--- src/rtl/sad_pkg.sv ---
// Shared types and widths for the SAD control block.
// State encoding matches the datapath debug view.
package sad_pkg;

    localparam int LAT_W  = 3;
    localparam int ITER_W = 9;

    typedef enum logic [2:0] {
        S_IDLE  = 3'd0,
        S_INIT  = 3'd1,
        S_WAIT  = 3'd2,
        S_CHECK = 3'd3,
        S_DONE  = 3'd4,
        S_ERR   = 3'd5
    } state_t;

endpackage

--- src/rtl/sad_lat_timer.sv ---
// Loadable down-counter that times the memory read latency.
// expire is high while the count sits at 1 (last wait cycle).
module sad_lat_timer
    import sad_pkg::*;
(
    input  logic             clk,
    input  logic             rst_n,
    input  logic             load,
    input  logic [LAT_W-1:0] load_val,
    input  logic             en,
    output logic             expire
);

    logic [LAT_W-1:0] cnt_q;
    logic [LAT_W-1:0] cnt_d;

    // load wins over decrement; hold at zero
    always_comb begin
        cnt_d = cnt_q;
        if (load) begin
            cnt_d = load_val;
        end else if (en && cnt_q != '0) begin
            cnt_d = cnt_q - 1'b1;
        end
    end

    // counter register
    always_ff @(posedge clk or negedge rst_n) begin
        if (!rst_n) begin
            cnt_q <= '0;
        end else begin
            cnt_q <= cnt_d;
        end
    end

    assign expire = (cnt_q == LAT_W'(1));

endmodule

--- src/rtl/sad_ctrl.sv ---
// Control FSM for the SAD datapath: clears, per-element loads,
// memory latency wait, abort and iteration watchdog.
module sad_ctrl
    import sad_pkg::*;
#(
    parameter int MEM_LAT  = 1,
    parameter int MAX_ITER = 256
) (
    input  logic clk,
    input  logic rst_n,
    input  logic start,
    input  logic abort,
    input  logic i_lt_256,
    output logic i_inc,
    output logic i_clr,
    output logic sum_ld,
    output logic sum_clr,
    output logic sadreg_ld,
    output logic sadreg_clr,
    output logic busy,
    output logic done,
    output logic err
);

    localparam logic [LAT_W-1:0]  LAT_V    = LAT_W'(MEM_LAT);
    localparam logic [ITER_W-1:0] ITER_MAX = ITER_W'(MAX_ITER);
    localparam bit                HAS_LAT  = (MEM_LAT > 0);

    state_t              state_q, state_d;
    logic [ITER_W-1:0]   iter_q, iter_d;
    logic                err_q, err_d;
    logic                tmr_load;
    logic                tmr_en;
    logic                tmr_expire;

    sad_lat_timer u_timer (
        .clk      (clk),
        .rst_n    (rst_n),
        .load     (tmr_load),
        .load_val (LAT_V),
        .en       (tmr_en),
        .expire   (tmr_expire)
    );

    // next state and control decode; abort overrides at the end
    always_comb begin
        state_d    = state_q;
        iter_d     = iter_q;
        err_d      = err_q;
        tmr_load   = 1'b0;
        tmr_en     = 1'b0;
        i_inc      = 1'b0;
        i_clr      = 1'b0;
        sum_ld     = 1'b0;
        sum_clr    = 1'b0;
        sadreg_ld  = 1'b0;
        sadreg_clr = 1'b0;
        done       = 1'b0;
        unique case (state_q)
            S_IDLE: begin
                if (start) begin
                    state_d = S_INIT;
                    err_d   = 1'b0;
                end
            end
            S_INIT: begin
                i_clr      = 1'b1;
                sum_clr    = 1'b1;
                sadreg_clr = 1'b1;
                tmr_load   = 1'b1;
                iter_d     = '0;
                state_d    = HAS_LAT ? S_WAIT : S_CHECK;
            end
            S_WAIT: begin
                tmr_en = 1'b1;
                if (tmr_expire) begin
                    state_d = S_CHECK;
                end
            end
            S_CHECK: begin
                if (!i_lt_256) begin
                    sadreg_ld = 1'b1;
                    state_d   = S_DONE;
                end else if (iter_q < ITER_MAX) begin
                    sum_ld   = 1'b1;
                    i_inc    = 1'b1;
                    iter_d   = iter_q + 1'b1;
                    tmr_load = 1'b1;
                    state_d  = HAS_LAT ? S_WAIT : S_CHECK;
                end else begin
                    err_d   = 1'b1;
                    state_d = S_ERR;
                end
            end
            S_DONE: begin
                done    = 1'b1;
                state_d = S_IDLE;
            end
            S_ERR: begin
                i_clr   = 1'b1;
                sum_clr = 1'b1;
                state_d = S_IDLE;
            end
            default: begin
                state_d = S_IDLE;
            end
        endcase
        if (abort && (state_q == S_INIT || state_q == S_WAIT ||
                      state_q == S_CHECK)) begin
            i_clr     = 1'b1;
            sum_clr   = 1'b1;
            sum_ld    = 1'b0;
            i_inc     = 1'b0;
            sadreg_ld = 1'b0;
            tmr_load  = 1'b0;
            tmr_en    = 1'b0;
            iter_d    = iter_q;
            err_d     = err_q;
            state_d   = S_IDLE;
        end
    end

    // state, watchdog count and sticky error
    always_ff @(posedge clk or negedge rst_n) begin
        if (!rst_n) begin
            state_q <= S_IDLE;
            iter_q  <= '0;
            err_q   <= 1'b0;
        end else begin
            state_q <= state_d;
            iter_q  <= iter_d;
            err_q   <= err_d;
        end
    end

    assign busy = (state_q != S_IDLE);
    assign err  = err_q;

endmodule

--- config.mk ---
export PLATFORM = asap7
export DESIGN_NAME = sad_ctrl
export DESIGN_NICKNAME = d
export VERILOG_FILES = /design/src/rtl/sad_pkg.sv /design/src/rtl/sad_lat_timer.sv /design/src/rtl/sad_ctrl.sv
export SDC_FILE = /design/constraint.sdc
export NUM_CORES = 1
export LEC_CHECK = 0
export BUFFER_PORTS_ARGS = -buffer_cell BUFx4_ASAP7_75t_R
export CAP_MARGIN = 20
export CORE_AREA = 1 1 8.1 8.3
export CORNER = WC
export DETAILED_ROUTE_END_ITERATION = 8
export DIE_AREA = 0 0 9.1 9.3
export GPL_ROUTABILITY_DRIVEN = 0
export PLACE_DENSITY = 0.51
export SYNTH_ARGS = -nofsm -noshare
export SYNTH_HDL_FRONTEND = slang
export SYNTH_SLANG_ARGS = --single-unit
--- constraint.sdc ---
# times in ps, capacitances in fF
create_clock -name clk -period 394 [get_ports clk]
set_input_delay 59.1 -clock clk [delete_from_list [all_inputs] [get_ports clk]]
set_output_delay 59.1 -clock clk [all_outputs]
set_load 1 [all_outputs]
==> metrics.txt, run 1 <==
fmax=2520 MHz; worst-path fanout max=4; Syn. warnings=1; final instance count without filler cells=197; status=complete, but fails checks; Setup CP Type=reg -> out; # clock sinks=16; H-tree levels=1; first drt pass iteration count=2; Req. time, crit path=335 ps; sequential area share after synthesis=0.417; setup TNS=-4.64 ps; synthesis-stage register bit count=16; share of cells above drive strength 1=0.352; DRC errors left=0; max cap viols=0; WL final=287 um; Tcrit/Tclk final=1.01; die width=9.10 um; root buffer cell=BUFx2; number of global-route vias before repair=990; antenna cells=0; setup ws final=-2.38 ps; Via density=5.51; worst endpoint data arrival time=337 ps; RSZ-0062 raised after global routing=true; largest net degree at the start of global routing=17; slowest cell on the critical path=DFFASRHQNx1; post-place setup slack=28.3 ps; slew of the pin with the lowest slew margin=94.7 ps; Max clock buf depth=2; Worst Hold Class=in -> async; Top delay family on crit path=flip-flops; synthesized area per cell=0.141 um^2; DR iter-0 viols=29; Total GRT Usage=0.0449; min cycle time layout=396 ps; wl on M2=118 um; Port Buffers=13; Die Span Y=9.30 um; CTS buffer count=3; Core Rows=26; area delta synth->final=30.3%; Initial Util=0.293; first-pass GRT wire length=478 um; Max-slew headroom=0.704; via count=1086; Final Setup Violations=2; hpwl dp=207 um; Synth Flop Type=DFFASRHQNx1; Worst-Skew Late Latency=64 ps; failing checks=setup timing; Crit. End Element=output port; clock-pin slew on the worst setup and hold paths=44 ps; Inst Count DP=184; die area=84.6 um^2; Worst Clk Skew=4.80 ps; CP Cell Sequence=BUFx3 -> OR4x1 -> INVx2 -> BUFx4f; Ports=14; Synth cell types=29; post-route ant nets=0; pwr/cell area=7460 nW/um^2; Syn Std Cell Area=14.6 um^2; TritonCTS clock tree=done; Worst path max stage delay=118 ps; Leak=207 nW; Max Slew Vio Count=0; crit start category=flop; ys async rst share=1.00; NumNets Final=152; Final Hold Fails=0; Post-Syn Instances=103; M4 routed WL=17 um; routed wl M3=139 um; CORE AREA=49.7 um^2; WL/cell=1.46 um; gr ovfl total=0; Bufs and invs on worst path=3; peak supply drop=1.16 mV
## power breakdown
part,switching [mW],total [mW],internal (mW)
combinational,0.0346,0.0765,0.0418
clock,0.0118,0.0179,0.00616
sequential,0.00892,0.0470,0.0381
## cells in the final DEF (no fill, tap or decap)
cell          n
AOI211x1      1
OA21x2        1
OR4x1         2
INVx1         9
NOR3x1        2
NAND2x1       5
AND3x1       11
AO21x1        7
OR3x1         6
NOR2x1        4
DFFASRHQNx1  16
TIEHIx1      16
AND4x2        2
OR5x2         2
OR5x1         1
AND2x2        1
OAI21x1       5
OA211x2       1
OR4x2         1
BUFx4        10
BUFx6f        1
AND4x1        3
AND5x1        1
AOI21x1       5
INVx2         1
OR2x2         4
BUFx2        16
XNOR2x2       1
BUFx4f        3
AND5x2        1
BUFx3         6
## worst reg2reg max path: cells and delay by family, from the launching register on
kind,cells,stage delay (ps)
flip-flops,1,111
AO/OA/AOI/OAI,1,20
buffers and inverters,1,43
AND/OR/NAND/NOR,3,184
## through the flow
| stage | utilization | area (um^2) | total power, mW | hold WS (ps) |
|---|---|---|---|---|
| 2_1_floorplan | - | 15.2 | 0.0993 | 30.9 |
| 4_1_cts | 0.378 | 18.8 | 0.141 | 16.7 |
| 5_1_grt | 0.382 | 19.0 | 0.148 | 13.7 |
| 3_5_place_dp | 0.358 | 17.8 | 0.117 | 74.6 |
| 3_3_place_gp | 0.358 | 17.8 | 0.117 | 74.6 |
| 6_report | 0.382 | 19.0 | 0.141 | 16.8 |
## synthesized netlist by cell type (2+ instances only)
cell / instances / share of area
AND3x1: 11 / 0.066
AND4x1: 4 / 0.028
AO21x1: 7 / 0.042
AOI21x1: 5 / 0.040
BUFx2: 3 / 0.015
BUFx3: 2 / 0.012
BUFx6f: 3 / 0.030
DFFASRHQNx1: 16 / 0.42
INVx1: 10 / 0.030
NAND2x1: 5 / 0.030
NOR2x1: 4 / 0.024
NOR3x1: 2 / 0.022
OAI21x1: 5 / 0.040
OR2x2: 4 / 0.024
OR3x1: 6 / 0.036
OR4x1: 2 / 0.014
OR5x2: 2 / 0.018
## cells by family after synthesis
family                    share of synthesized area
AOI/OAI and AO/OA                             0.149
other                                       0.00301
buffers and inverters                        0.0992
DFF                                           0.417
xor gates and xnor gates                     0.0110
and+or+nand+nor                               0.321
## state kept, by name (all words and copies together) (netlist names)
| signal | cells |
|---|---|
| err | 1 |
| state_q | 3 |
| iter_q | 9 |
| u_timer.cnt_q | 3 |
## routing by layer
layer	vias up	track usage	share of wire
M7	-	0	0
M6	0	0	0
M5	0	0.0145	0.038
M4	13	0.0151	0.059
M3	48	0.0799	0.48
M2	596	0.111	0.41
M1	429	-	-
## path summary, 6_finish.rpt
check	start	endpoint	slack, ps	depth (start not counted)
max	state_q[1]	i_inc	-2	4
min	rst_n	iter_q[3]	17	2
max reg2reg	state_q[0]	iter_q[8]	11	5
min reg2reg	err	err	87	1
max in group asynchronous	rst_n	state_q[2]	349	2
min in group clk	i_lt_256	state_q[2]	60	3
## layout make-up
type	instances	area (um^2)
Fill cell	259	30.7
Sequential cell	16	6.07
Clock buffer	3	0.219
Tie cell	16	0.700
Timing Repair Buffer	33	2.99
Tap cell	52	1.52
Inverter	10	0.452
Multi-Input combinational cell	67	7.01
## what timing repair did
item,4_1_cts,5_1_grt
pin swaps,1,2
endpoints found under the hold margin,16,0
setup endpoints to repair,8,8
hold buffers,1,0
setup buffers,9,1
resized for setup,7,5
Power figures use the tool's default switching activity.
==> inputs of run 2 (changes only) <==
Settings changed: CORE_AREA 1 1 8.1 8.3 to 1 1 8.2 8.4, DIE_AREA 0 0 9.1 9.3 to 0 0 9.2 9.4, PLACE_DENSITY 0.51 to 0.5, RECOVER_POWER from default to 25, SYNTH_HIERARCHICAL from default to 1, SYNTH_MINIMUM_KEEP_SIZE from default to 0.
==> metrics.txt, run 2 <==
status=complete, but fails checks (unchanged); failing checks=setup timing (unchanged); H-tree levels=1 (unchanged); Final Power=177 uW (was 141 uW); CTS buffer count=3 (unchanged); Syn Std Cell Area=14.8 um^2 (was 14.6 um^2); fin util=0.387 (was 0.382); CP Cell Sequence=BUFx3 -> OR4x1 -> NOR2x1 -> BUFx4f (was BUFx3 -> OR4x1 -> INVx2 -> BUFx4f); Initial Util=0.284 (was 0.293); Die Span Y=9.40 um (was 9.30 um); DRC errors left=0 (unchanged); Synth area leaders=DFFASRHQNx1 (41%), AND3x1 (5.9%), OAI21x1 (4.7%) (was DFFASRHQNx1 (42%), AND3x1 (6.6%), AO21x1 (4.2%)); top post-synthesis cells by count=DFFASRHQNx1 (16), INVx1 (14), AND3x1 (10) (was DFFASRHQNx1 (16), AND3x1 (11), INVx1 (10)); routed wl M3=151 um (was 139 um); top cell type's share of synthesized area=0.411 (was 0.417); biggest regs=iter_q x9, state_q x3, u_timer/cnt_q x3 (was iter_q x9, state_q x3, u_timer.cnt_q x3); Synth Flop Type=DFFASRHQNx1 (unchanged); WL/cell=1.41 um (was 1.46 um); area leader, netlist=DFFASRHQNx1 (unchanged); Total GRT Usage=0.0444 (was 0.0449); compound-gate portion of the synthesized area=0.200 (was 0.149); via count=1120 (was 1086); simple-gate portion of the synthesized area=0.268 (was 0.321); Top reg by flops=iter_q (unchanged); Worst Clk Skew=7.79 ps (was 4.80 ps); max FFs per register=9 (unchanged); post-route ant nets=0 (unchanged); synthesized area per cell=0.133 um^2 (was 0.141 um^2); slew of the pin with the lowest slew margin=111 ps (was 94.7 ps); Max clock buf depth=2 (unchanged); Core Rows=27 (was 26); Worst Hold Class=in -> reg (was in -> async); max cap viols=0 (unchanged); NumNets Final=162 (was 152); Post-Syn Instances=111 (was 103); Tcrit/Tclk final=1.06 (was 1.01); worst hold start=start; Synth cell types=30 (was 29); most common cell in the netlist=DFFASRHQNx1 (unchanged); most frequent cells in the layout=BUFx2 (17), TIEHIx1 (17), DFFASRHQNx1 (16) (was BUFx2 (16), DFFASRHQNx1 (16), TIEHIx1 (16)); Ports=14 (unchanged); die area=86.5 um^2 (was 84.6 um^2); share of cells above drive strength 1=0.417 (was 0.352); Adder-Cell Fraction of Synth Area=0 (unchanged); fmax=2390 MHz (was 2520 MHz); worst endpoint data arrival time=359 ps (was 337 ps); Bufs and invs on worst path=2 (was 3); TritonCTS clock tree=done (unchanged); M4 routed WL=15 um (was 17 um); Reg-to-Reg Start=state_q[1] (was state_q[0]); worst-path fanout max=4 (unchanged); Final Setup Violations=7 (was 2); DR iter-0 viols=24 (was 29); Req. time, crit path=335 ps (about the same); Max-slew headroom=0.653 (was 0.704); largest family of logic cells by synthesized area=simple AND/OR/NAND/NOR gates (unchanged); Crit. Startpoint=state_q[1] (unchanged); Top delay family on crit path=flip-flops (unchanged); wl on M2=122 um (was 118 um); area delta synth->final=36.2% (was 30.3%); WL final=297 um (was 287 um); Worst-Skew Late Latency=67 ps (was 64 ps); Setup CP Type=reg -> out (unchanged); # clock sinks=16 (unchanged); peak supply drop=1.31 mV (was 1.16 mV); gr ovfl total=0 (unchanged); setup ws final=-23.6 ps (was -2.38 ps); slowest cell on the critical path=DFFASRHQNx1 (unchanged); first-pass GRT wire length=490 um (was 478 um); hpwl dp=213 um (was 207 um); FF/Latch Area=6.07 um^2 (unchanged); uppermost layer routed=M5 (unchanged); clock-pin slew on the worst setup and hold paths=49 ps (was 44 ps); Final Hold Fails=0 (unchanged); xor/xnor share of the synthesized area=0 (was 0.0110); Syn. warnings=33 (was 1); ys async rst share=1.00 (unchanged); Worst path max stage delay=111 ps (was 118 ps); sequential area share after synthesis=0.411 (was 0.417); root buffer cell=BUFx2 (unchanged); # fillers=275 (was 259); Leak=219 nW (was 207 nW); setup TNS=-78.0 ps (was -4.64 ps); first drt pass iteration count=2 (unchanged); min cycle time layout=418 ps (was 396 ps); largest net degree at the start of global routing=17 (unchanged); RSZ-0062 raised after global routing=true (unchanged); CORE AREA=52.0 um^2 (was 49.7 um^2); Via density=5.33 (was 5.51); Port Buffers=13 (unchanged); Max Slew Vio Count=0 (unchanged); die width=9.20 um (was 9.10 um); area of the multi-input gates=7.14 um^2 (was 7.01 um^2); number of global-route vias before repair=1076 (was 990); synthesis-stage register bit count=16 (unchanged); antenna cells=0 (unchanged); crit start category=flop (unchanged); Crit. End Element=output port (unchanged); pwr/cell area=8810 nW/um^2 (was 7460 nW/um^2)
[run 2: changes by cell type after synthesis, moves of 3 or more]
cell | before | now
OA21x2 | 1 | 6
AND4x1 | 4 | 0
AO21x1 | 7 | 3
AOI21x1 | 5 | 1
INVx1 | 10 | 14
OA211x2 | 1 | 5
OR4x1 | 2 | 6
BUFx2 | 3 | 6
OR3x1 | 6 | 3
[run 2: path summary, 6_finish.rpt]
| check | cells past startpoint | endpoint | slack (ps) |
|---|---|---|---|
| max | 4 | i_inc | -24 |
| min | 2 | err | 4 |
| max reg2reg | 8 | u_timer/cnt_q[1] | 4 |
| min reg2reg | 1 | err | 87 |
| max in group asynchronous | 2 | state_q[0] | 339 |
| min in group asynchronous | 2 | iter_q[5] | 16 |
[run 2: through the flow]
stage | std cells | hold WS [ps] | setup WS (ps) | area (um^2)
2_1_floorplan | 127 | 30.9 | 13.7 | 15.5
3_3_place_gp | 193 | 73.9 | 20.3 | 18.2
3_5_place_dp | 193 | 74.7 | 21.1 | 18.2
4_1_cts | 206 | 1.11 | -25.5 | 19.6
5_1_grt | 210 | 0.609 | -37.9 | 20.1
6_report | 210 | 4.08 | -23.6 | 20.1
[run 2: area by class of cell]
class / instances / share of cell area
multi-input combinational: 66 / 0.355
inverter: 16 / 0.0406
timing repair buffer: 35 / 0.164
clock buffer: 4 / 0.0196
tap: 54 / 0.0783
sequential: 16 / 0.301
tie: 19 / 0.0413
[run 2: cell families after synthesis]
logic type / Yosys count
AOI/OAI and AO/OA: 25
other: 3
buffers and inverters: 26
and+or+nand+nor: 41
DFF: 16
[run 2: layer usage]
metal	track usage	vias up
M3	0.0920	33
M5	0.0164	0
M2	0.0947	627
M4	0.0121	9
M7	0	-
M1	-	451
M6	0	0
[run 2: what timing repair did]
action	in CTS	in global routing
gates resized for setup	10	10
endpoints found under the setup margin	8	11
hold buffers	1	0
hold endpoints to repair	16	0
setup buffers	9	4
pin swaps	4	6
[run 2: power breakdown]
group	switching [mW]	total (mW)	internal (mW)
sequential	0.0135	0.0560	0.0425
clock	0.0123	0.0251	0.0128
combinational	0.0412	0.0962	0.0548
total	0.0670	0.177	0.110
[run 2: worst register-to-register path: stages (launching register included)]
cell and delay, ps:
DFFASRHQNx1 104, BUFx3 41, BUFx6f 25, AOI21x1 12, OR4x1 77, INVx3 26, INVx4 17, AND5x2 34
AO221x2 53
==> inputs of run 3 (changes only) <==
Settings changed: ABC_CLOCK_PERIOD_IN_PS from default to 444, CORE_AREA 1 1 8.2 8.4 to 1 1 6.6 6.8, DIE_AREA 0 0 9.2 9.4 to 0 0 7.6 7.8, PLACE_DENSITY 0.5 to 0.72.
Clock period 394 ps to 444 ps, I/O delays scaled along.
==> metrics.txt, run 3 (synthesis results as in run 2) <==
status=completed (was complete, but fails checks); setup TNS=0 ps (was -78.0 ps); Worst Clk Skew=6.26 ps (was 7.79 ps); worst endpoint data arrival time=361 ps (was 359 ps); die width=7.60 um (was 9.20 um); internal power=77.4 uW (was 110 uW); CORE AREA=31.5 um^2 (was 52.0 um^2); Req. time, crit path=377 ps (was 335 ps); Bufs and invs on worst path=1 (was 2); Crit. End Element=output port (unchanged); Ports=14 (unchanged); TritonCTS clock tree=done (unchanged); Top delay family on crit path=flip-flops (unchanged); Reg-to-Reg Start=state_q[1] (unchanged); RSZ-0062 raised after global routing=false (was true); slew of the pin with the lowest slew margin=111 ps (about the same); max cap viols=0 (unchanged); sequential share of power=0.395 (was 0.316); via count=1038 (was 1120); min cycle time layout=427 ps; root buffer cell=BUFx2 (unchanged); fmax=2340 MHz; WL/cell=1.34 um (was 1.41 um); first-pass GRT wire length=408 um (was 490 um); hpwl dp=193 um (was 213 um); WL final=243 um (was 297 um); CP Cell Sequence=OR4x1 -> NOR2x1 -> BUFx4 (was BUFx3 -> OR4x1 -> NOR2x1 -> BUFx4f); Final Hold Fails=0 (unchanged); Tcrit/Tclk final=0.963; # clock sinks=16 (unchanged); Initial Util=0.468 (was 0.284); area of the multi-input gates=6.91 um^2 (was 7.14 um^2); number of global-route vias before repair=963 (was 1076); post-route ant nets=0 (unchanged); H-tree levels=1 (unchanged); switching share of power=0.393 (was 0.378); first drt pass iteration count=2 (unchanged); worst-path fanout max=9 (was 4); Leak=181 nW (was 219 nW); Psw=50.3 uW (was 67.0 uW); commonest non-fill, non-tap cell in the layout=TIEHIx1; clock-pin slew on the worst setup and hold paths=41 ps (was 49 ps); share of cells above drive strength 1=0.317 (was 0.417); Final Setup Violations=0 (was 7); Inst Count DP=176 (was 193); # fillers=165 (was 275); crit start category=flop (unchanged); biggest regs=iter_q x9, state_q x3, u_timer/cnt_q x3 (unchanged); Max-slew headroom=0.654 (was 0.653); max FFs per register=9 (unchanged); NumNets Final=146 (was 162); Post-CTS Hold Buffers=0 (was 1); DRC errors left=0 (unchanged); antenna cells=0 (unchanged); most frequent cells in the layout=TIEHIx1 (17), DFFASRHQNx1 (16), INVx1 (14) (was BUFx2 (17), TIEHIx1 (17), DFFASRHQNx1 (16)); FF/Latch Area=6.07 um^2 (unchanged); slowest cell on the critical path=DFFASRHQNx1 (unchanged); DR iter-0 viols=53 (was 24); Port Buffers=13 (unchanged); die area=59.3 um^2 (was 86.5 um^2); Crit. Startpoint=state_q[0] (was state_q[1]); Core Rows=21 (was 27); Top reg by flops=iter_q (unchanged); largest net degree at the start of global routing=17 (unchanged); Setup CP Type=reg -> out (unchanged); clock share of power=0.115 (was 0.141); Max clock buf depth=2 (unchanged); Total GRT Usage=0.0523 (was 0.0444); pwr/cell area=7200 nW/um^2 (was 8810 nW/um^2); final instance count without filler cells=181 (was 210); peak supply drop=5.07 mV (was 1.31 mV); Worst path max stage delay=140 ps (was 111 ps); combinational share of power=0.489 (was 0.543); gr ovfl total=0 (unchanged); Via density=5.73 (was 5.33); Die Span Y=7.80 um (was 9.40 um); Final Power=128 uW (was 177 uW); CTS buffer count=3 (unchanged); area delta synth->final=20.2% (was 36.2%); Worst Hold Class=in -> async (was in -> reg); Worst-Skew Late Latency=63 ps (was 67 ps); Max Slew Vio Count=0 (unchanged)
-- run 3: cell types whose count changed in the layout (fill, tap and decap cells not counted) --
| cell | previous run | this run |
|---|---|---|
| BUFx4f | 6 | 0 |
| INVx1 | 12 | 14 |
| BUFx2 | 17 | 9 |
| BUFx8 | 1 | 0 |
| NAND2x1 | 4 | 5 |
| BUFx4 | 6 | 12 |
| AND5x1 | 1 | 2 |
| NAND2x2 | 1 | 0 |
| AND5x2 | 1 | 0 |
| BUFx3 | 6 | 1 |
| INVx3 | 2 | 0 |
| BUFx6f | 3 | 0 |
-- run 3: path summary, 6_finish.rpt --
path	endpoint	slack [ps]	depth (start not counted)
worst max-delay path	i_inc	17	3
worst min-delay path	state_q[0]	7	1
worst max register to register	u_timer/cnt_q[1]	58	6
min in group clk	err	19	2
worst min register to register	err	90	1
max in group asynchronous	iter_q[4]	404	1
-- run 3: through the flow --
stage / worst slack [ps] / area [um^2] / util / hold WS [ps]
global placement: 67.8 / 17.4 / 0.552 / 80.4
CTS: 6.18 / 17.7 / 0.561 / 3.75
floorplan: 34.9 / 15.5 / - / 38.4
finish: 16.5 / 17.8 / 0.563 / 7.43
detailed placement: 64.0 / 17.4 / 0.552 / 80.5
global route: 3.30 / 17.8 / 0.563 / 6.68
-- run 3: area by class of cell --
cell class,instances,share of cell area
repair buffers,19,0.0985
clock buffers,3,0.0123
multi-input cells,66,0.389
flip-flops and latches,16,0.342
tie cells,19,0.0468
inverters,16,0.0427
well taps,42,0.0690
-- run 3: worst reg2reg max path, stage delays in order, from the launching register on --
cell and delay [ps]:
DFFASRHQNx1 100, BUFx2 47, INVx1 29, AND3x1 47, AND2x2 43, AND5x1 64, AO221x2 34
-- run 3: per-layer routing --
metal / vias up / track usage / share of wire / wire (um)
M2: 565 / 0.117 / 0.40 / 96
M1: 418 / - / - / -
M4: 7 / 0.0152 / 0.082 / 20
M6: 0 / 0 / 0 / 0
M3: 48 / 0.109 / 0.50 / 122
M7: - / 0 / 0 / 0
M5: 0 / 0.0138 / 0.021 / 5
-- run 3: power by group through the flow --
| stage | registers [mW] | logic (mW) | clock network, mW |
|---|---|---|---|
| final | 0.0505 | 0.0626 | 0.0148 |
| after global routing | 0.0514 | 0.0658 | 0.0164 |
| after CTS | 0.0505 | 0.0626 | 0.0151 |
| after detailed placement | 0.0524 | 0.0605 | 0 |
| after global placement | 0.0520 | 0.0600 | 0 |
| after floorplan | 0.0469 | 0.0574 | 0 |
-- run 3: timing repair --
| item | CTS | global route |
|---|---|---|
| setup endpoints to repair | 3 | 2 |
| gates resized for setup | 0 | 0 |
| setup buffers | 1 | 1 |
